## config.mk

```make
export PLATFORM = asap7
export DESIGN_NAME = noc_packet_creator_gen
export DESIGN_NICKNAME = d
export VERILOG_FILES = /design/src/rtl/noc_pkt_pkg.sv /design/src/rtl/noc_flit_out_reg.sv /design/src/rtl/noc_packet_creator_gen.sv
export SDC_FILE = /design/constraint.sdc
export NUM_CORES = 1
export LEC_CHECK = 0
export BUFFER_PORTS_ARGS = -buffer_cell BUFx2_ASAP7_75t_R
export CAP_MARGIN = 5
export CORE_AREA = 1 1 12.5 18.3
export CORNER = TC
export CTS_CLUSTER_SIZE = 12
export DETAILED_ROUTE_END_ITERATION = 7
export DIE_AREA = 0 0 13.5 19.3
export GPL_TIMING_DRIVEN = 0
export PLACE_DENSITY = 0.95
export SYNTH_ARGS = -nofsm -noshare
export SYNTH_HDL_FRONTEND = slang
export SYNTH_SLANG_ARGS = --single-unit
```

## constraint.sdc

```tcl
# times in ps, capacitances in fF
create_clock -name s_axis_aclk -period 600 [get_ports s_axis_aclk]
set_clock_uncertainty 20 [all_clocks]
set_input_delay 90 -clock s_axis_aclk [delete_from_list [all_inputs] [get_ports s_axis_aclk]]
set_output_delay 90 -clock s_axis_aclk [all_outputs]
set_load 5 [all_outputs]
```

## src/rtl/noc_pkt_pkg.sv

```systemverilog
`default_nettype none
// ============================================================================
// Module      : noc_pkt_pkg
// Description : Shared definitions for the NoC packet creator. Contains the
//               flit type codes, the packetiser FSM state encoding and a
//               helper that locates each header field inside a flit.
// Revision    : 1.0 - initial release
// ============================================================================
package noc_pkt_pkg;

    // Flit type codes carried on network_flit_type_o
    localparam logic [1:0] c_FLIT_HEADER = 2'b00;
    localparam logic [1:0] c_FLIT_BODY   = 2'b01;
    localparam logic [1:0] c_FLIT_TAIL   = 2'b10;

    // Packetiser FSM states
    typedef enum logic [1:0] {
        ST_IDLE  = 2'd0,
        ST_PACK  = 2'd1,
        ST_SPLIT = 2'd2
    } state_e;

    // Header fields, listed from the MSB of the flit downwards
    typedef enum logic [1:0] {
        HDR_TDEST = 2'd0,
        HDR_SRC   = 2'd1,
        HDR_TID   = 2'd2,
        HDR_CONT  = 2'd3
    } hdr_field_e;

    // LSB position of a header field. Layout from the MSB down:
    // {tdest, source id, tid, cont, zeros}
    function automatic int hdr_lsb(input int noc_w, input int node_w,
                                   input int tid_w, input hdr_field_e f);
        int lsb;
        case (f)
            HDR_TDEST: lsb = noc_w - node_w;
            HDR_SRC:   lsb = noc_w - 2 * node_w;
            HDR_TID:   lsb = noc_w - 2 * node_w - tid_w;
            default:   lsb = noc_w - 2 * node_w - tid_w - 1;
        endcase
        return lsb;
    endfunction

endpackage : noc_pkt_pkg
`default_nettype wire

```

## src/rtl/noc_flit_out_reg.sv

```systemverilog
`default_nettype none
// ============================================================================
// Module      : noc_flit_out_reg
// Description : One-entry valid/ready output register holding a flit together
//               with its type, virtual channel and valid byte count.
//               o_free is high when the entry may be (re)loaded this cycle:
//               either it is empty or its content is leaving right now.
// Ports       : clk, rst_n (async, active-low)
//               i_load + i_flit/i_type/i_vc/i_bytes : new entry (only when free)
//               o_flit/o_type/o_vc/o_bytes/o_valid, i_ready : NoC side
//               o_free : entry can accept a load this cycle
// Revision    : 1.0 - initial release
// ============================================================================
module noc_flit_out_reg #(
    parameter int DATA_W  = 64,
    parameter int TYPE_W  = 2,
    parameter int VC_W    = 3,
    parameter int BYTES_W = 4
) (
    input  logic               clk,
    input  logic               rst_n,
    input  logic               i_load,
    input  logic [DATA_W-1:0]  i_flit,
    input  logic [TYPE_W-1:0]  i_type,
    input  logic [VC_W-1:0]    i_vc,
    input  logic [BYTES_W-1:0] i_bytes,
    output logic               o_free,
    output logic [DATA_W-1:0]  o_flit,
    output logic [TYPE_W-1:0]  o_type,
    output logic [VC_W-1:0]    o_vc,
    output logic [BYTES_W-1:0] o_bytes,
    output logic               o_valid,
    input  logic               i_ready
);

    logic               r_valid;
    logic [DATA_W-1:0]  r_flit;
    logic [TYPE_W-1:0]  r_type;
    logic [VC_W-1:0]    r_vc;
    logic [BYTES_W-1:0] r_bytes;

    always_ff @(posedge clk or negedge rst_n) begin
        if (!rst_n) begin
            r_valid <= 1'b0;
            r_flit  <= '0;
            r_type  <= '0;
            r_vc    <= '0;
            r_bytes <= '0;
        end else if (i_load) begin
            r_valid <= 1'b1;
            r_flit  <= i_flit;
            r_type  <= i_type;
            r_vc    <= i_vc;
            r_bytes <= i_bytes;
        end else if (r_valid && i_ready) begin
            r_valid <= 1'b0;
        end
    end

    assign o_free  = !r_valid || i_ready;
    assign o_valid = r_valid;
    assign o_flit  = r_flit;
    assign o_type  = r_type;
    assign o_vc    = r_vc;
    assign o_bytes = r_bytes;

endmodule : noc_flit_out_reg
`default_nettype wire

```

## src/rtl/noc_packet_creator_gen.sv

```systemverilog
`default_nettype none
// ============================================================================
// Module      : noc_packet_creator_gen
// Description : AXI-Stream to NoC packetiser. Packs AXIS beats into NoC flits,
//               prefixes each packet with a header flit and splits messages
//               into packets of at most MAX_PAYLOAD_FLITS payload flits.
//               Each flit reports its number of valid payload bytes.
// Ports       : s_axis_aclk, s_axis_arstn (async, active-low)
//               s_axis_t{data,valid,ready,last,id,dest} : AXIS slave
//               network_{flit,flit_type,vc,bytes,valid}_o,
//               network_ready_i                         : NoC master
//               stat_packets_o, stat_flits_o            : only with
//                                                       NOC_PKT_CREATOR_STATS_EN
// Options     : `define NOC_PKT_CREATOR_STATS_EN to add packet/flit counters.
// Revision    : 1.0 - initial release
// ============================================================================
module noc_packet_creator_gen
    import noc_pkt_pkg::*;
#(
    parameter int AXIS_DATA_WIDTH              = 8,
    parameter int NOC_DATA_WIDTH               = 64,
    parameter int NUM_VN                       = 3,
    parameter int TID_WIDTH                    = 8,
    parameter int TDEST_WIDTH                  = 11,
    parameter int SOURCE_ID                    = 0,
    parameter int MAX_PAYLOAD_FLITS            = 16,
    parameter int NOC_VIRTUAL_CHANNEL_ID_WIDTH = 3,
    parameter int FLIT_TYPE_SIZE               = 2
) (
    input  logic                                    s_axis_aclk,
    input  logic                                    s_axis_arstn,
    input  logic [AXIS_DATA_WIDTH-1:0]              s_axis_tdata,
    input  logic                                    s_axis_tvalid,
    output logic                                    s_axis_tready,
    input  logic                                    s_axis_tlast,
    input  logic [TID_WIDTH-1:0]                    s_axis_tid,
    input  logic [TDEST_WIDTH-1:0]                  s_axis_tdest,
    output logic [NOC_DATA_WIDTH-1:0]               network_flit_o,
    output logic [FLIT_TYPE_SIZE-1:0]               network_flit_type_o,
    output logic [NOC_VIRTUAL_CHANNEL_ID_WIDTH-1:0] network_vc_o,
    output logic [$clog2(NOC_DATA_WIDTH/8):0]       network_bytes_o,
    output logic                                    network_valid_o,
    input  logic                                    network_ready_i
`ifdef NOC_PKT_CREATOR_STATS_EN
    ,
    output logic [31:0]                             stat_packets_o,
    output logic [31:0]                             stat_flits_o
`endif
);

    localparam int c_BEATS      = NOC_DATA_WIDTH / AXIS_DATA_WIDTH;
    localparam int c_BEAT_BYTES = AXIS_DATA_WIDTH / 8;
    localparam int c_BYTES_W    = $clog2(NOC_DATA_WIDTH / 8) + 1;
    localparam int c_LANE_W     = $clog2(c_BEATS) + 1;
    localparam int c_VC_W       = NOC_VIRTUAL_CHANNEL_ID_WIDTH;
    localparam int c_TDEST_LSB  = hdr_lsb(NOC_DATA_WIDTH, TDEST_WIDTH, TID_WIDTH, HDR_TDEST);
    localparam int c_SRC_LSB    = hdr_lsb(NOC_DATA_WIDTH, TDEST_WIDTH, TID_WIDTH, HDR_SRC);
    localparam int c_TID_LSB    = hdr_lsb(NOC_DATA_WIDTH, TDEST_WIDTH, TID_WIDTH, HDR_TID);
    localparam int c_CONT_LSB   = hdr_lsb(NOC_DATA_WIDTH, TDEST_WIDTH, TID_WIDTH, HDR_CONT);

    state_e                      r_state;
    state_e                      w_state_next;
    logic [NOC_DATA_WIDTH-1:0]   r_pack;
    logic [c_LANE_W-1:0]         r_lane;
    logic [c_BYTES_W-1:0]        r_bytes;
    logic                        r_complete;
    logic                        r_last;
    logic [7:0]                  r_flit_cnt;
    logic [TID_WIDTH-1:0]        r_tid;
    logic [TDEST_WIDTH-1:0]      r_tdest;
    logic [c_VC_W-1:0]           r_vc;

    logic                        w_out_free;
    logic                        w_out_load;
    logic                        w_hdr_load;
    logic                        w_pack_xfer;
    logic                        w_limit;
    logic                        w_tready;
    logic                        w_beat;
    logic [NOC_DATA_WIDTH-1:0]   w_hdr;
    logic [TID_WIDTH-1:0]        w_hdr_tid;
    logic [TDEST_WIDTH-1:0]      w_hdr_tdest;
    logic [c_VC_W-1:0]           w_vc_in;
    logic [NOC_DATA_WIDTH-1:0]   w_out_flit;
    logic [FLIT_TYPE_SIZE-1:0]   w_out_type;
    logic [c_VC_W-1:0]           w_out_vc;
    logic [c_BYTES_W-1:0]        w_out_bytes;
    logic [NOC_DATA_WIDTH-1:0]   w_pack_base;
    logic [c_LANE_W-1:0]         w_lane_base;
    logic [c_BYTES_W-1:0]        w_bytes_base;
    logic [NOC_DATA_WIDTH-1:0]   w_pack_next;
    logic [c_LANE_W-1:0]         w_lane_next;
    logic [c_BYTES_W-1:0]        w_bytes_next;
    logic                        w_complete_next;
    logic                        w_last_next;

    // The flit about to leave the pack register is the last one allowed in
    // this packet.
    assign w_limit     = ({1'b0, r_flit_cnt} + 9'd1) == 9'(MAX_PAYLOAD_FLITS);
    assign w_pack_xfer = (r_state == ST_PACK) && r_complete && w_out_free;
    assign w_vc_in     = c_VC_W'(32'(s_axis_tid) % NUM_VN);

    // ------------------------------------------------------------------
    // FSM: next state and input handshake
    // ------------------------------------------------------------------
    always_comb begin
        w_state_next = r_state;
        w_tready     = 1'b0;
        w_hdr_load   = 1'b0;
        case (r_state)
            ST_IDLE: begin
                // First beat needs the output register for its header.
                w_tready = w_out_free;
                if (s_axis_tvalid && w_out_free) begin
                    w_hdr_load   = 1'b1;
                    w_state_next = ST_PACK;
                end
            end
            ST_PACK: begin
                // A new beat may enter the pack register in the same cycle
                // the completed flit leaves, unless that flit closes the
                // packet: the next beat then has to wait for a header.
                w_tready = !r_complete || (w_out_free && !r_last && !w_limit);
                if (w_pack_xfer) begin
                    if (r_last) begin
                        w_state_next = ST_IDLE;
                    end else if (w_limit) begin
                        w_state_next = ST_SPLIT;
                    end
                end
            end
            ST_SPLIT: begin
                if (w_out_free) begin
                    w_hdr_load   = 1'b1;
                    w_state_next = ST_PACK;
                end
            end
            default: w_state_next = ST_IDLE;
        endcase
    end

    assign s_axis_tready = w_tready;
    assign w_beat        = s_axis_tvalid && w_tready;

    always_ff @(posedge s_axis_aclk or negedge s_axis_arstn) begin
        if (!s_axis_arstn) begin
            r_state <= ST_IDLE;
        end else begin
            r_state <= w_state_next;
        end
    end

    // ------------------------------------------------------------------
    // Header construction: on the first beat the id/dest come straight
    // from the bus; continuation headers reuse the latched values.
    // ------------------------------------------------------------------
    assign w_hdr_tid   = (r_state == ST_IDLE) ? s_axis_tid   : r_tid;
    assign w_hdr_tdest = (r_state == ST_IDLE) ? s_axis_tdest : r_tdest;

    always_comb begin
        w_hdr                                  = '0;
        w_hdr[c_TDEST_LSB +: TDEST_WIDTH]      = w_hdr_tdest;
        w_hdr[c_SRC_LSB +: TDEST_WIDTH]        = TDEST_WIDTH'(SOURCE_ID);
        w_hdr[c_TID_LSB +: TID_WIDTH]          = w_hdr_tid;
        w_hdr[c_CONT_LSB]                      = (r_state == ST_SPLIT);
    end

    // ------------------------------------------------------------------
    // Output register source select
    // ------------------------------------------------------------------
    assign w_out_load  = w_hdr_load || w_pack_xfer;
    assign w_out_flit  = w_hdr_load ? w_hdr : r_pack;
    assign w_out_vc    = (r_state == ST_IDLE) ? w_vc_in : r_vc;
    assign w_out_bytes = w_hdr_load ? '0 : r_bytes;

    always_comb begin
        if (w_hdr_load) begin
            w_out_type = FLIT_TYPE_SIZE'(c_FLIT_HEADER);
        end else if (r_last || w_limit) begin
            w_out_type = FLIT_TYPE_SIZE'(c_FLIT_TAIL);
        end else begin
            w_out_type = FLIT_TYPE_SIZE'(c_FLIT_BODY);
        end
    end

    // ------------------------------------------------------------------
    // Pack register: when the held flit leaves this cycle, an incoming
    // beat starts a fresh flit at lane 0.
    // ------------------------------------------------------------------
    assign w_pack_base  = w_pack_xfer ? '0 : r_pack;
    assign w_lane_base  = w_pack_xfer ? '0 : r_lane;
    assign w_bytes_base = w_pack_xfer ? '0 : r_bytes;

    always_comb begin
        w_pack_next     = w_pack_base;
        w_lane_next     = w_lane_base;
        w_bytes_next    = w_bytes_base;
        w_complete_next = w_pack_xfer ? 1'b0 : r_complete;
        w_last_next     = w_pack_xfer ? 1'b0 : r_last;
        if (w_beat) begin
            // Unused upper lanes stay zero for a partial last flit.
            w_pack_next     = w_pack_base
                            | (NOC_DATA_WIDTH'(s_axis_tdata) << (w_lane_base * AXIS_DATA_WIDTH));
            w_lane_next     = w_lane_base + 1'b1;
            w_bytes_next    = w_bytes_base + c_BYTES_W'(c_BEAT_BYTES);
            w_complete_next = ((w_lane_base + 1'b1) == c_LANE_W'(c_BEATS)) || s_axis_tlast;
            w_last_next     = s_axis_tlast;
        end
    end

    always_ff @(posedge s_axis_aclk or negedge s_axis_arstn) begin
        if (!s_axis_arstn) begin
            r_pack     <= '0;
            r_lane     <= '0;
            r_bytes    <= '0;
            r_complete <= 1'b0;
            r_last     <= 1'b0;
            r_flit_cnt <= '0;
            r_tid      <= '0;
            r_tdest    <= '0;
            r_vc       <= '0;
        end else begin
            r_pack     <= w_pack_next;
            r_lane     <= w_lane_next;
            r_bytes    <= w_bytes_next;
            r_complete <= w_complete_next;
            r_last     <= w_last_next;
            if (w_hdr_load) begin
                r_flit_cnt <= '0;
            end else if (w_pack_xfer) begin
                r_flit_cnt <= r_flit_cnt + 8'd1;
            end
            // id/dest belong to the message: only the first beat counts.
            if ((r_state == ST_IDLE) && w_beat) begin
                r_tid   <= s_axis_tid;
                r_tdest <= s_axis_tdest;
                r_vc    <= w_vc_in;
            end
        end
    end

    noc_flit_out_reg #(
        .DATA_W  (NOC_DATA_WIDTH),
        .TYPE_W  (FLIT_TYPE_SIZE),
        .VC_W    (c_VC_W),
        .BYTES_W (c_BYTES_W)
    ) u_out_reg (
        .clk     (s_axis_aclk),
        .rst_n   (s_axis_arstn),
        .i_load  (w_out_load),
        .i_flit  (w_out_flit),
        .i_type  (w_out_type),
        .i_vc    (w_out_vc),
        .i_bytes (w_out_bytes),
        .o_free  (w_out_free),
        .o_flit  (network_flit_o),
        .o_type  (network_flit_type_o),
        .o_vc    (network_vc_o),
        .o_bytes (network_bytes_o),
        .o_valid (network_valid_o),
        .i_ready (network_ready_i)
    );

`ifdef NOC_PKT_CREATOR_STATS_EN
    logic [31:0] r_stat_packets;
    logic [31:0] r_stat_flits;

    always_ff @(posedge s_axis_aclk or negedge s_axis_arstn) begin
        if (!s_axis_arstn) begin
            r_stat_packets <= '0;
            r_stat_flits   <= '0;
        end else if (network_valid_o && network_ready_i) begin
            r_stat_flits <= r_stat_flits + 32'd1;
            if (network_flit_type_o == FLIT_TYPE_SIZE'(c_FLIT_HEADER)) begin
                r_stat_packets <= r_stat_packets + 32'd1;
            end
        end
    end

    assign stat_packets_o = r_stat_packets;
    assign stat_flits_o   = r_stat_flits;
`endif

endmodule : noc_packet_creator_gen
`default_nettype wire

```

# == After elaboration in Yosys (flattened, before gate mapping) ==
# Index checks and enable logic that the tools add are counted.
# Widths: inputs -> output; s select.
# op_classes
shift,1
reduce_logical,22
add_sub_neg,4
magnitude_cmp,0
multipliers,0
eq_ne,8
n_bitwise,1
n_mux,30
div,1
# op_table
operator,n
$mux 64,3
$or 64x64->64,1
$shl 8x7->64,1
$mod 8x2->32 const B,1
$mux 8,3
$mux 4,5
$mux 2,7
$mux 11,1
$add 8x1->9 const B,1
$eq 9x5->1 const B,1
$add 4x1->4 const B,2
$add 8x1->8 const B,1
$logic_and 1x1->1,8
$mux 1,7
$ne 2x2->1 const B,3
$pmux 2 s3,1
$reduce_bool 2->1,3
$logic_or 1x1->1,5
$eq 4x4->1 const B,1
$logic_not 1->1,4
$pmux 1 s2,2
$reduce_and 4->1,1
$mux 3,1
$ne 3x3->1 const B,1
3 further kinds,3
# word_totals
in_bits,32
regBits,180
mem_bits_rw,0
word_cells,82
memories,0
mem_bits_ro,0
out_inout_bits,75
latchBits,0

# == Depth between registers and ports, before layout ==
# Gate-level depths: netlist (run 1).
# logic_depth
depth_word,8
depth_mapped,9
depth_no_buf,8

# == Modules after synthesis ==
# Synthesis (run 1) repeated with hierarchy kept, for this count alone.
# hier_totals
cells_unflattened,891
hier_area_um2,131.380
# by_module_without_submodules
mod,area_each_um2,cells_per_inst,instances,seq_area_each_um2
noc_packet_creator_gen,83.077,576,1,39.803
noc_flit_out_reg,48.304,315,1,28.052

# == Worst setup path after synthesis (run 1) ==
# No wires, ideal clock.
# synth_path
path_type,register -> register
start,register r_flit_cnt[0]
end,register r_lane[3]
arrival_time_ps,357.5
n_path_buf,0
path_stages_with_launch,9
path_slack_ps,203.7
required_time_ps,561.3
period_less_slack_ps,396.3
setup_ps,18.7
path_cell_list,DFFASRHQNx1 > OR4x1 > OA31x2 > NAND2x1 > AOI221x1 > NAND2x1 > OR5x1 > AND3x1 > OR2x2
# synth_via
elab_chain_cells,8
# synth_rtl
element,line,rtl
from (decl),noc_packet_creator_gen.sv:68,logic [7:0] r_flit_cnt;
from (signal assigned),noc_packet_creator_gen.sv:231,r_flit_cnt <= r_flit_cnt + 8'd1;
$add 8x1->9,noc_packet_creator_gen.sv:99,"assign w_limit = ({1'b0, r_flit_cnt} + 9'd1) == 9'(MAX_PAYLOAD_FLITS);"
$eq 9x5->1,noc_packet_creator_gen.sv:99,
$logic_not 1->1,noc_packet_creator_gen.sv:123,w_tready = !r_complete || (w_out_free && !r_last && !w_limit);
$logic_and 1x1->1,noc_packet_creator_gen.sv:123,
$logic_or 1x1->1,noc_packet_creator_gen.sv:123,
$pmux 1 s2,noc_packet_creator_gen.sv:110,case (r_state)
via s_axis_tready,noc_packet_creator_gen.sv:34,"output logic s_axis_tready,"
$logic_and 1x1->1,noc_packet_creator_gen.sv:143,assign w_beat = s_axis_tvalid && w_tready;
$mux 4,noc_packet_creator_gen.sv:200,if (w_beat) begin
via w_lane_next[3],noc_packet_creator_gen.sv:92,logic [c_LANE_W-1:0] w_lane_next;
to (signal assigned),noc_packet_creator_gen.sv:224,r_lane <= w_lane_next;
to (decl),noc_packet_creator_gen.sv:64,logic [c_LANE_W-1:0] r_lane;
# The timed path passes the listed nets, and every way through them passes these cells.
# A chain may end at the register's enable or synchronous reset.

# == Worst setup path in the final report (run 1) ==
# layout_path
start,register r_flit_cnt[0]
end,output s_axis_tready
# layout_via
elab_chain_cells,6
# layout_rtl
element,line
$add 8x1->9,noc_packet_creator_gen.sv:99
$eq 9x5->1,noc_packet_creator_gen.sv:99
$logic_not 1->1,noc_packet_creator_gen.sv:123
$logic_and 1x1->1,noc_packet_creator_gen.sv:123
$logic_or 1x1->1,noc_packet_creator_gen.sv:123
$pmux 1 s2,noc_packet_creator_gen.sv:110
to (decl),noc_packet_creator_gen.sv:34
# No other way between the ends.

==> key figures, run 1 <==
Outcome
  – Status: finished, final reports clean

Clock tree
  – Worst-Skew Late Latency: 87 ps
  – Post-CTS Resized: 0
  – H-Tree Depth: 4
  – Clock Tree Root: BUFx4
  – Clk sinks: 178
  – CTS clk-pin slew, worst paths: 18 ps
  – CTS buffer count: 17
  – Setup Buffers After CTS: 0
  – # hold bufs at CTS: 1
  – CTS max path bufs: 2
  – TritonCTS clock tree: built

Logic synthesis
  – Commonest cells in the netlist: 178 x DFFASRHQNx1, 155 x INVx1, 83 x NAND2x1
  – Register area share after synthesis: 55.6%
  – Ys flop type: DFFASRHQNx1
  – Synthesis Warnings: 1
  – Yosys top cell area share: 55.6%
  – Simple-Gate Fraction of Synth Area: 13.4%
  – #FFs+latches synth: 178
  – Asr flop ratio synth: 100%
  – Xor/xnor share of the synthesized area: 1.20%
  – Main area contributors after synthesis: DFFASRHQNx1 56%, OA211x2 7.0%, NAND2x1 6.0%, INVx1 5.6%, AO22x1 3.6%
  – Syn Area/Cell: 0.154 µm²
  – Top-count cell post-synth: DFFASRHQNx1
  – Adder-cell area share of the yosys netlist: 0%
  – Syn Inst Count: 788
  – Count of cell types in the netlist: 34
  – Largest family of logic cells by synthesized area: compound AO/OA/AOI/OAI gates
  – Yosys top cell by area: DFFASRHQNx1
  – Mapped Area: 121 µm²
  – Post-synthesis compound-gate area fraction: 21.0%

Global routing
  – GRT Total Usage: 12.4%
  – Vias in the first global route: 8,130
  – Largest net degree at the start of global routing: 78
  – First-pass GRT wire length: 4.09 mm
  – Total grt overflow: 0

Drt
  – M3 WL: 1.46 mm
  – DRC: 0
  – Routed M4 length: 327 µm
  – Vias per inst: 6.97
  – Wirelength per Cell: 2.08 µm
  – Routed WL: 2.56 mm
  – Number of DRC markers in iteration 0: 238
  – ANT nets after route: 0
  – Via count: 8,573
  – Drt first pass iters: 4
  – M2 Wirelength: 659 µm

Worst setup path
  – Worst path slowest cell: DFFASRHQNx1
  – Peak per-stage delay on the critical path: 77 ps
  – CP arrival: 338 ps
  – CP required: 490 ps
  – Top cell family by delay on the critical path: flip-flops
  – CP cell instances: OR4x1 > OA31x2 > NAND2x1 > AOI221x1 > BUFx2
  – Crit end category: output port
  – Worst setup SP type: flip-flop
  – Stages on worst setup path: 5
  – Worst reg2reg path depth: 9
  – Crit-path max FO: 5
  – Worst R2R Start: r_flit_cnt[0]$_DFFE_PN0P_
  – CP startpoint: r_flit_cnt[0]$_DFFE_PN0P_
  – WP buf/inv: 1
  – Critical path class: reg -> out

Worst hold path
  – Worst hold path depth: 2
  – Hold wc startpoint: s_axis_tdest[4]
  – Worst hold-check path type: in -> reg

STA
  – Sum Neg Setup Slack: 0 ps
  – Final setup violating endpoints: 0
  – Hold slack: 5.20 ps
  – Final Hold Viols: 0
  – Worst setup margin: 152 ps
  – Fmax: 2.23 GHz
  – Tightest Pin Transition: 172 ps
  – Period utilisation layout: 74.6%
  – RSZ-0062 raised after global routing: no
  – Pins over their slew limit: 0
  – Fin crit period: 448 ps
  – Max-slew headroom: 46.3%

Die
  – Die area: 261 µm²
  – Die W: 13.5 µm
  – Core area: 195 µm²
  – Row cnt: 63
  – Die H: 19.3 µm
  – Number of primary I/O pins: 107
  – Initial core utilization: 62.3%

Final layout
  – Layout fillers: 844
  – Fin nets: 1,123
  – ANT cells: 0
  – Layout cell share with drive strength beyond 1: 28.7%
  – Area growth from synthesis to layout: 21.3%
  – Util after Layout: 75.5%

Power
  – P_leak: 92.1 nW
  – Power density of the placed cells: 11,500 nW/µm²
  – Peak supply drop: 4.09 mV
  – Tot Pwr: 1.69 mW

Place
  – Final RePlAce weighted congestion: 0.609
  – HPWL after detailed placement: 1.91 mm
  – Place WS: 186 ps
  – PortBufs: 104

Flow run
  – Max Cap Viol: 0
==> routing by layer <==
| metal | vias up | part of all wire, % | track usage [%] |
|---|---|---|---|
| M7 | - | 0 | 0 |
| M6 | 0 | 0 | 0 |
| M5 | 0 | 4.7 | 4.28 |
| M4 | 125 | 13 | 2.88 |
| M3 | 772 | 57 | 29.4 |
| M2 | 4596 | 26 | 23.9 |
| M1 | 3080 | - | - |
==> flip-flops by register name (all words and copies together), names as in the netlist <==
name               count
r_pack                64
u_out_reg.o_flit      64
r_tdest               11
r_flit_cnt             8
r_tid                  8
r_bytes                4
r_lane                 4
u_out_reg.o_bytes      4
r_state                2
r_vc                   2
u_out_reg.o_type       2
u_out_reg.o_vc         2
r_complete             1
r_last                 1
u_out_reg.o_valid      1
==> worst register-to-register path: stages (launching register included) <==
cell         delay [ps]
DFFASRHQNx1          75
OR4x1                29
OA31x2               35
NAND2x1              13
AOI221x1             33
AND2x2               33
AND4x1               38
BUFx3                29
AND4x2               53
AO22x2               28
==> power by group <==
part	internal (mW)	total (mW)	leakage (nW)	switching, mW
Sequential	0.531	0.615	28.5	0.0833
Combinational	0.336	0.790	56.1	0.453
Clock	0.151	0.291	7.44	0.139
Total	1.02	1.69	92.1	0.676
==> final timing paths <==
check	slack [ps]	end
hold reg to reg	40	r_complete$_DFFE_PN0P_
max in group asynchronous	418	r_pack[57]$_DFF_PN0_
hold / removal	5	r_tdest[4]$_DFFE_PN0P_
setup reg to reg	195	r_pack[49]$_DFF_PN0_
setup / recovery	152	s_axis_tready
min in group asynchronous	6	r_flit_cnt[6]$_DFFE_PN0P_
==> per-stage QoR <==
step                      instances  area, µm²
after floorplan                 965        129
after global placement         1195        140
after detailed placement       1197        141
after CTS                      1230        147
after global routing           1230        147
final                          1230        147
==> layout by cell type (no fill, tap or decap), drive strengths merged <==
cell type and count:
BUF 180, DFFASRHQN 178, TIEHI 178, INV 162
NAND2 83, OA211 73, AO22 49, AO21 27
NOR2 26, AND3 22, AO221 20, AO32 18
OR3 16, AND2 11, OA21 10, AND4 8
OR2 7, OAI21 6, OR4 5, XOR2 5
XNOR2 4, AOI21 4, CKINVDC 3, OR5 2
OA31 1, AOI221 1, AND5 1, NOR3 1
OAI22 1, AOI22 1, TIELO 1
==> cells by family (layout without fill, tap and decap cells) <==
family	after synthesis	after routing
compound gates	211	211
xor+xnor	9	9
buf+inv	206	345
other cells	2	179
flops	178	178
simple gates	182	182
==> cell type report <==
cell class,count,area (µm²),area share (%)
tie,179,7.83,5.32
timing repair buffer,107,8.57,5.83
sequential,178,67.5,45.9
clock buffer,22,4.13,2.81
multi-input combinational,402,43.2,29.4
tap,126,3.67,2.50
inverter,155,6.78,4.61
clock inverter,10,1.71,1.16
buffer,51,3.73,2.54
(Power assumes the default switching activity.)
==> run 2: changes to the inputs <==
CORE_AREA = 1 1 12.9 18.9   (was 1 1 12.5 18.3)
DIE_AREA = 0 0 13.9 19.9   (was 0 0 13.5 19.3)
PLACE_DENSITY = 0.92   (was 0.95)
clock period = 450 ps   (was 600 ps; I/O delays follow)
==> key figures, run 2 (synthesized netlist as in run 1, its figures left out) <==
Final layout
  – ANT cells: 0 (unchanged)
  – Most common cell after layout, fill and taps aside: BUFx2
  – Util after Layout: 71.3% (was 75.5%)
  – Area growth from synthesis to layout: 23.9% (was 21.3%)
  – Most frequent cells in the layout: 192 x BUFx2, 178 x DFFASRHQNx1, 178 x TIEHIx1 (was 178 x DFFASRHQNx1, 178 x TIEHIx1, 156 x BUFx2)
  – Layout cell share with drive strength beyond 1: 31.1% (was 28.7%)
  – Fin nets: 1,161 (was 1,123)

Global routing
  – Total grt overflow: 0 (unchanged)
  – M2 Usage GRT: 22.7% (was 23.9%)
  – GR Layer Usage M4: 2.45% (was 2.88%)
  – GRT Total Usage: 11.6% (was 12.4%)
  – Largest net degree at the start of global routing: 66 (was 78)
  – First-pass GRT wire length: 4.10 mm (was 4.09 mm)
  – Vias in the first global route: 8,237 (was 8,130)
  – Grt M3 use: 27.5% (was 29.4%)
  – GR peak layer: M3 (unchanged)

STA
  – Fmax: 2.38 GHz
  – Period utilisation layout: 93.5%
  – Final Hold Viols: 0 (unchanged)
  – Pins over their slew limit: 0 (unchanged)
  – Fin crit period: 421 ps
  – Final setup violating endpoints: 0 (unchanged)
  – Sum Neg Setup Slack: 0 ps (unchanged)
  – Max-slew headroom: 59.0% (was 46.3%)
  – RSZ-0062 raised after global routing: no (unchanged)
  – Tightest Pin Transition: 131 ps (was 172 ps)

Worst setup path
  – CP arrival: 333 ps (was 338 ps)
  – Worst R2R Start: r_flit_cnt[0]$_DFFE_PN0P_ (unchanged)
  – Crit end category: output port (unchanged)
  – Peak per-stage delay on the critical path: 77 ps (about the same)
  – Worst path slowest cell: DFFASRHQNx1 (unchanged)
  – Critical path class: reg -> out (unchanged)
  – Top cell family by delay on the critical path: flip-flops (unchanged)
  – Crit-path max FO: 5 (unchanged)
  – CP required: 363 ps (was 490 ps)
  – WP buf/inv: 1 (unchanged)
  – Worst reg2reg path depth: 9 (unchanged)
  – CP cell instances: OR4x1 > OA31x2 > NAND2x1 > AOI221x1 > BUFx2 (unchanged)
  – Stages on worst setup path: 5 (unchanged)
  – Worst setup SP type: flip-flop (unchanged)
  – Reg2reg end: r_pack[41]$_DFF_PN0_ (was r_pack[49]$_DFF_PN0_)
  – Setup slack, reg-to-reg: 48 ps (was 195 ps)

Die
  – Number of primary I/O pins: 107 (unchanged)
  – Die H: 19.9 µm (was 19.3 µm)
  – Die area: 277 µm² (was 261 µm²)
  – Initial core utilization: 57.5% (was 62.3%)
  – Core area: 211 µm² (was 195 µm²)
  – Row cnt: 66 (was 63)
  – Die W: 13.9 µm (was 13.5 µm)

Clock tree
  – Setup Buffers After CTS: 0 (unchanged)
  – Worst-Skew Late Latency: 86 ps (was 87 ps)
  – CTS max path bufs: 2 (unchanged)
  – H-Tree Depth: 4 (unchanged)
  – TritonCTS clock tree: built (unchanged)
  – Clock Tree Root: BUFx4 (unchanged)
  – CTS buffer count: 17 (unchanged)
  – Clk sinks: 178 (unchanged)
  – Post-CTS Resized: 0 (unchanged)
  – # hold bufs at CTS: 36 (was 1)
  – CTS clk-pin slew, worst paths: 18 ps (about the same)

Drt
  – DRC: 0 (unchanged)
  – Via count: 8,909 (was 8,573)
  – Wirelength per Cell: 2.06 µm (was 2.08 µm)
  – Number of DRC markers in iteration 0: 339 (was 238)
  – ANT nets after route: 0 (unchanged)
  – Routed WL: 2.63 mm (was 2.56 mm)
  – Drt first pass iters: 3 (was 4)
  – Vias per inst: 6.99 (was 6.97)

Power
  – Switching Power: 915 µW (was 676 µW)
  – P_leak: 94.6 nW (was 92.1 nW)
  – Gate power share: 46.8% (was 46.6%)
  – Peak supply drop: 4.18 mV (was 4.09 mV)
  – Switching Share: 40.4% (was 39.9%)
  – Internal power: 1.35 mW (was 1.02 mW)
  – Power share of the sequential group: 36.2% (was 36.3%)
  – Clock power share: 17.0% (was 17.2%)
  – Power density of the placed cells: 15,100 nW/µm² (was 11,500 nW/µm²)

Worst hold path
  – Worst hold-check path type: in -> reg (unchanged)
  – Hold wc startpoint: s_axis_tvalid (was s_axis_tdest[4])
  – Min-Delay Endpoint: r_complete$_DFFE_PN0P_ (was r_tdest[4]$_DFFE_PN0P_)
  – Worst hold path depth: 3 (was 2)

Outcome
  – Status: finished, final reports clean (unchanged)

Flow run
  – Max Cap Viol: 0 (unchanged)

Place
  – HPWL after detailed placement: 1.91 mm (about the same)
  – Final RePlAce weighted congestion: 0.604 (was 0.609)
  – PortBufs: 104 (unchanged)
run 2: changes by cell type in the layout (fill, tap and decap cells not counted):
cell,delta
BUFx10,-3
CKINVDCx6p67,+2
INVx3,+2
BUFx8,+2
INVx8,+1
INVx4,-1
BUFx2,+36
CKINVDCx5p33,-1
run 2: worst max path at each step:
| stage | start | end | slack, ps |
|---|---|---|---|
| floorplan | r_flit_cnt[0]$_DFFE_PN0P_ | r_lane[3]$_DFF_PN0_ | 54 |
| global placement | s_axis_arstn | r_flit_cnt[3]$_DFFE_PN0P_ | 58 |
| detailed placement | r_flit_cnt[0]$_DFFE_PN0P_ | r_pack[45]$_DFF_PN0_ | 62 |
| CTS | r_flit_cnt[0]$_DFFE_PN0P_ | s_axis_tready | 31 |
| global route | r_flit_cnt[0]$_DFFE_PN0P_ | s_axis_tready | 20 |
| finish | r_flit_cnt[0]$_DFFE_PN0P_ | s_axis_tready | 29 |
run 2: metrics by stage:
step / power [mW] / hold WS (ps) / setup WS [ps] / std cells / instance area, µm²
detailed placement: 1.87 / 39.8 / 62.3 / 1203 / 141
CTS: 2.26 / 0.539 / 30.9 / 1271 / 150
global route: 2.33 / 0.164 / 20.1 / 1274 / 150
finish: 2.27 / 3.70 / 29.3 / 1274 / 150
floorplan: 1.64 / 26.3 / 53.7 / 965 / 129
global placement: 1.84 / 38.5 / 58.1 / 1201 / 140
run 2: worst reg2reg max path, stage delays in order (launching register included):
cell and delay, ps:
DFFASRHQNx1 75, OR4x1 28, OA31x2 35, NAND2x1 11, AOI221x1 32, AND2x2 33
AND4x1 36, BUFx3 28, AND3x1 51, AO22x2 33
run 2: power by group through the flow:
stage	Clock (mW)	Sequential [mW]	Combinational, mW
finish	0.385	0.820	1.06
global placement	0	0.825	1.02
detailed placement	0	0.830	1.04
global route	0.397	0.829	1.10
CTS	0.385	0.820	1.05
floorplan	0	0.814	0.830
run 2: cell type report:
type | count | area [µm²]
plain buffers | 51 | 3.73
clock buffers | 19 | 3.72
clock inverters | 13 | 2.29
fillers | 886 | 60.5
inverters | 155 | 6.78
multi-input cells | 402 | 43.2
flip-flops and latches | 178 | 67.5
well taps | 132 | 3.85
tie cells | 179 | 7.83
repair buffers | 145 | 11.3
run 2: metal layers:
metal	wire (µm)	up-vias
M1	-	3156
M7	0	-
M3	1490	769
M2	708	4884
M6	0	0
M4	330	100
M5	98	0
==> run 3: changes to the inputs <==
CORE_AREA = 1 1 16.3 24.1   (was 1 1 12.9 18.9)
DIE_AREA = 0 0 17.3 25.1   (was 0 0 13.9 19.9)
PLACE_DENSITY = 0.65   (was 0.92)
==> key figures, run 3 (synthesized netlist as in run 1, its figures left out) <==
STA
  – Worst setup margin: 29.3 ps (about the same)
  – Final Hold Viols: 0 (unchanged)
  – Max-slew headroom: 56.9% (was 59.0%)
  – Fmax: 2.38 GHz (about the same)
  – Pins over their slew limit: 0 (unchanged)
  – Period utilisation layout: 93.5% (about the same)
  – Sum Neg Setup Slack: 0 ps (unchanged)
  – Tightest Pin Transition: 138 ps (was 131 ps)
  – RSZ-0062 raised after global routing: no (unchanged)
  – Final setup violating endpoints: 0 (unchanged)
  – Fin crit period: 421 ps (about the same)

Clock tree
  – Post-CTS Resized: 0 (unchanged)
  – Clk sinks: 178 (unchanged)
  – CTS buffer count: 17 (unchanged)
  – Worst-Skew Late Latency: 80 ps (was 86 ps)
  – Setup Buffers After CTS: 0 (unchanged)
  – CTS max path bufs: 2 (unchanged)
  – CTS clk-pin slew, worst paths: 13 ps (was 18 ps)
  – Clock Tree Root: BUFx8 (was BUFx4)
  – H-Tree Depth: 4 (unchanged)
  – TritonCTS clock tree: built (unchanged)

Drt
  – Vias per inst: 6.48 (was 6.99)
  – Wirelength per Cell: 2.10 µm (was 2.06 µm)
  – Routed WL: 2.71 mm (was 2.63 mm)
  – Drt first pass iters: 4 (was 3)
  – Number of DRC markers in iteration 0: 251 (was 339)
  – DRC: 0 (unchanged)
  – ANT nets after route: 0 (unchanged)
  – Via count: 8,361 (was 8,909)

Global routing
  – GR Layer Usage M4: 2.07% (was 2.45%)
  – M2 Usage GRT: 15.1% (was 22.7%)
  – First-pass GRT wire length: 4.18 mm (was 4.10 mm)
  – GR peak layer: M3 (unchanged)
  – Vias in the first global route: 7,823 (was 8,237)
  – Largest net degree at the start of global routing: 64 (was 66)
  – GRT Total Usage: 7.65% (was 11.6%)
  – Grt M3 use: 17.5% (was 27.5%)
  – Total grt overflow: 0 (unchanged)

Final layout
  – Most frequent cells in the layout: 178 x DFFASRHQNx1, 178 x TIEHIx1, 172 x BUFx2 (was 192 x BUFx2, 178 x DFFASRHQNx1, 178 x TIEHIx1)
  – ANT cells: 0 (unchanged)
  – Layout cell share with drive strength beyond 1: 29.8% (was 31.1%)
  – Fin cells: 1,291 (was 1,274)
  – Layout fillers: 1,769 (was 886)
  – Area growth from synthesis to layout: 24.5% (was 23.9%)
  – Fin nets: 1,140 (was 1,161)

Worst setup path
  – Reg2reg end: r_pack[47]$_DFF_PN0_ (was r_pack[41]$_DFF_PN0_)
  – CP startpoint: r_flit_cnt[0]$_DFFE_PN0P_ (unchanged)
  – Crit end category: output port (unchanged)
  – Critical path endpoint: s_axis_tready (unchanged)
  – Critical path class: reg -> out (unchanged)
  – CP required: 363 ps (about the same)
  – Setup slack, reg-to-reg: 41 ps (was 48 ps)
  – Worst R2R Start: r_flit_cnt[0]$_DFFE_PN0P_ (unchanged)
  – Crit-path max FO: 5 (unchanged)
  – CP arrival: 333 ps (about the same)
  – Worst setup SP type: flip-flop (unchanged)
  – Worst reg2reg path depth: 9 (unchanged)

Power
  – Peak supply drop: 5.18 mV (was 4.18 mV)
  – P_leak: 96.3 nW (was 94.6 nW)
  – Power density of the placed cells: 15,600 nW/µm² (was 15,100 nW/µm²)

Die
  – Number of primary I/O pins: 107 (unchanged)
  – Initial core utilization: 34.7% (was 57.5%)
  – Row cnt: 85 (was 66)
  – Die W: 17.3 µm (was 13.9 µm)
  – Core area: 349 µm² (was 211 µm²)
  – Die area: 434 µm² (was 277 µm²)
  – Die H: 25.1 µm (was 19.9 µm)

Place
  – Place WS: 46.0 ps (was 62.3 ps)
  – HPWL after detailed placement: 2.07 mm (was 1.91 mm)
  – Placed cell count: 1,241 (was 1,203)
  – PortBufs: 104 (unchanged)
  – Final RePlAce weighted congestion: 0.537 (was 0.604)

Flow run
  – Max Cap Viol: 0 (unchanged)

Worst hold path
  – Worst hold-check path type: in -> reg (unchanged)

Outcome
  – Status: finished, final reports clean (unchanged)
==> run 3: changes by cell type in the layout (fill, tap and decap cells not counted) <==
cell          change
BUFx2            -20
BUFx10           -16
BUFx16f          +16
INVx4             +4
BUFx8             +3
CKINVDCx6p67      -3
INVx6             -2
BUFx4             -1
INVx5             -1
INVx8             -1
==> run 3: per-stage QoR <==
stage          utilization [%]  power (mW)  hold WS [ps]  instance area, µm²
3_3_place_gp              40.5        1.86          39.0                 142
6_report                  43.2        2.36          4.47                 151
5_1_grt                   43.2        2.45         0.790                 151
3_5_place_dp              40.8        1.88          38.4                 142
4_1_cts                   43.2        2.37         0.989                 151
2_1_floorplan                -        1.64          26.3                 129
==> run 3: timing repair <==
item                       in CTS  in global routing
setup endpoints to repair       0                  0
hold endpoints to repair       75                  0
hold buffers                   18                  0
==> run 3: critical path: stages (launching register included) <==
cell and delay (ps):
DFFASRHQNx1 77, OR4x1 48, OA31x2 30, NAND2x1 14
AOI221x1 37, BUFx2 45
==> run 3: how the worst min path moves through the flow <==
stage	end	start	cells after the start	slack, ps
after floorplan	r_bytes[0]$_DFF_PN0_	s_axis_arstn	0	26
after global routing	r_pack[55]$_DFF_PN0_	s_axis_tdata[7]	2	0.8
after CTS	r_tid[3]$_DFFE_PN0P_	s_axis_tid[3]	2	1
after global placement	r_complete$_DFFE_PN0P_	r_complete$_DFFE_PN0P_	1	39
after detailed placement	r_complete$_DFFE_PN0P_	r_complete$_DFFE_PN0P_	1	38
final	r_tid[3]$_DFFE_PN0P_	s_axis_tid[3]	2	4
==> run 3: power breakdown <==
| group | internal (mW) | leakage (nW) | total [mW] | switching [mW] |
|---|---|---|---|---|
| clock | 0.293 | 10.5 | 0.493 | 0.200 |
| combinational | 0.450 | 57.3 | 1.05 | 0.599 |
| sequential | 0.711 | 28.5 | 0.818 | 0.107 |
| total | 1.45 | 96.3 | 2.36 | 0.907 |
==> run 3: metal layers <==
| layer | vias to the layer above | wire [µm] |
|---|---|---|
| M1 | 3114 | - |
| M2 | 4753 | 921 |
| M3 | 416 | 1500 |
| M4 | 76 | 201 |
| M5 | 2 | 79 |
| M6 | 0 | 1 |
| M7 | - | 0 |
==> run 3: final cells by class <==
type | count | area (µm²) | share of cell area [%]
Buffer | 51 | 3.73 | 2.47
Clock buffer | 22 | 6.08 | 4.03
Clock inverter | 10 | 1.11 | 0.734
Inverter | 155 | 6.78 | 4.49
Multi-Input combinational cell | 402 | 43.2 | 28.6
Sequential cell | 178 | 67.5 | 44.7
Tap cell | 170 | 4.96 | 3.28
Tie cell | 179 | 7.83 | 5.19
Timing Repair Buffer | 124 | 9.81 | 6.50
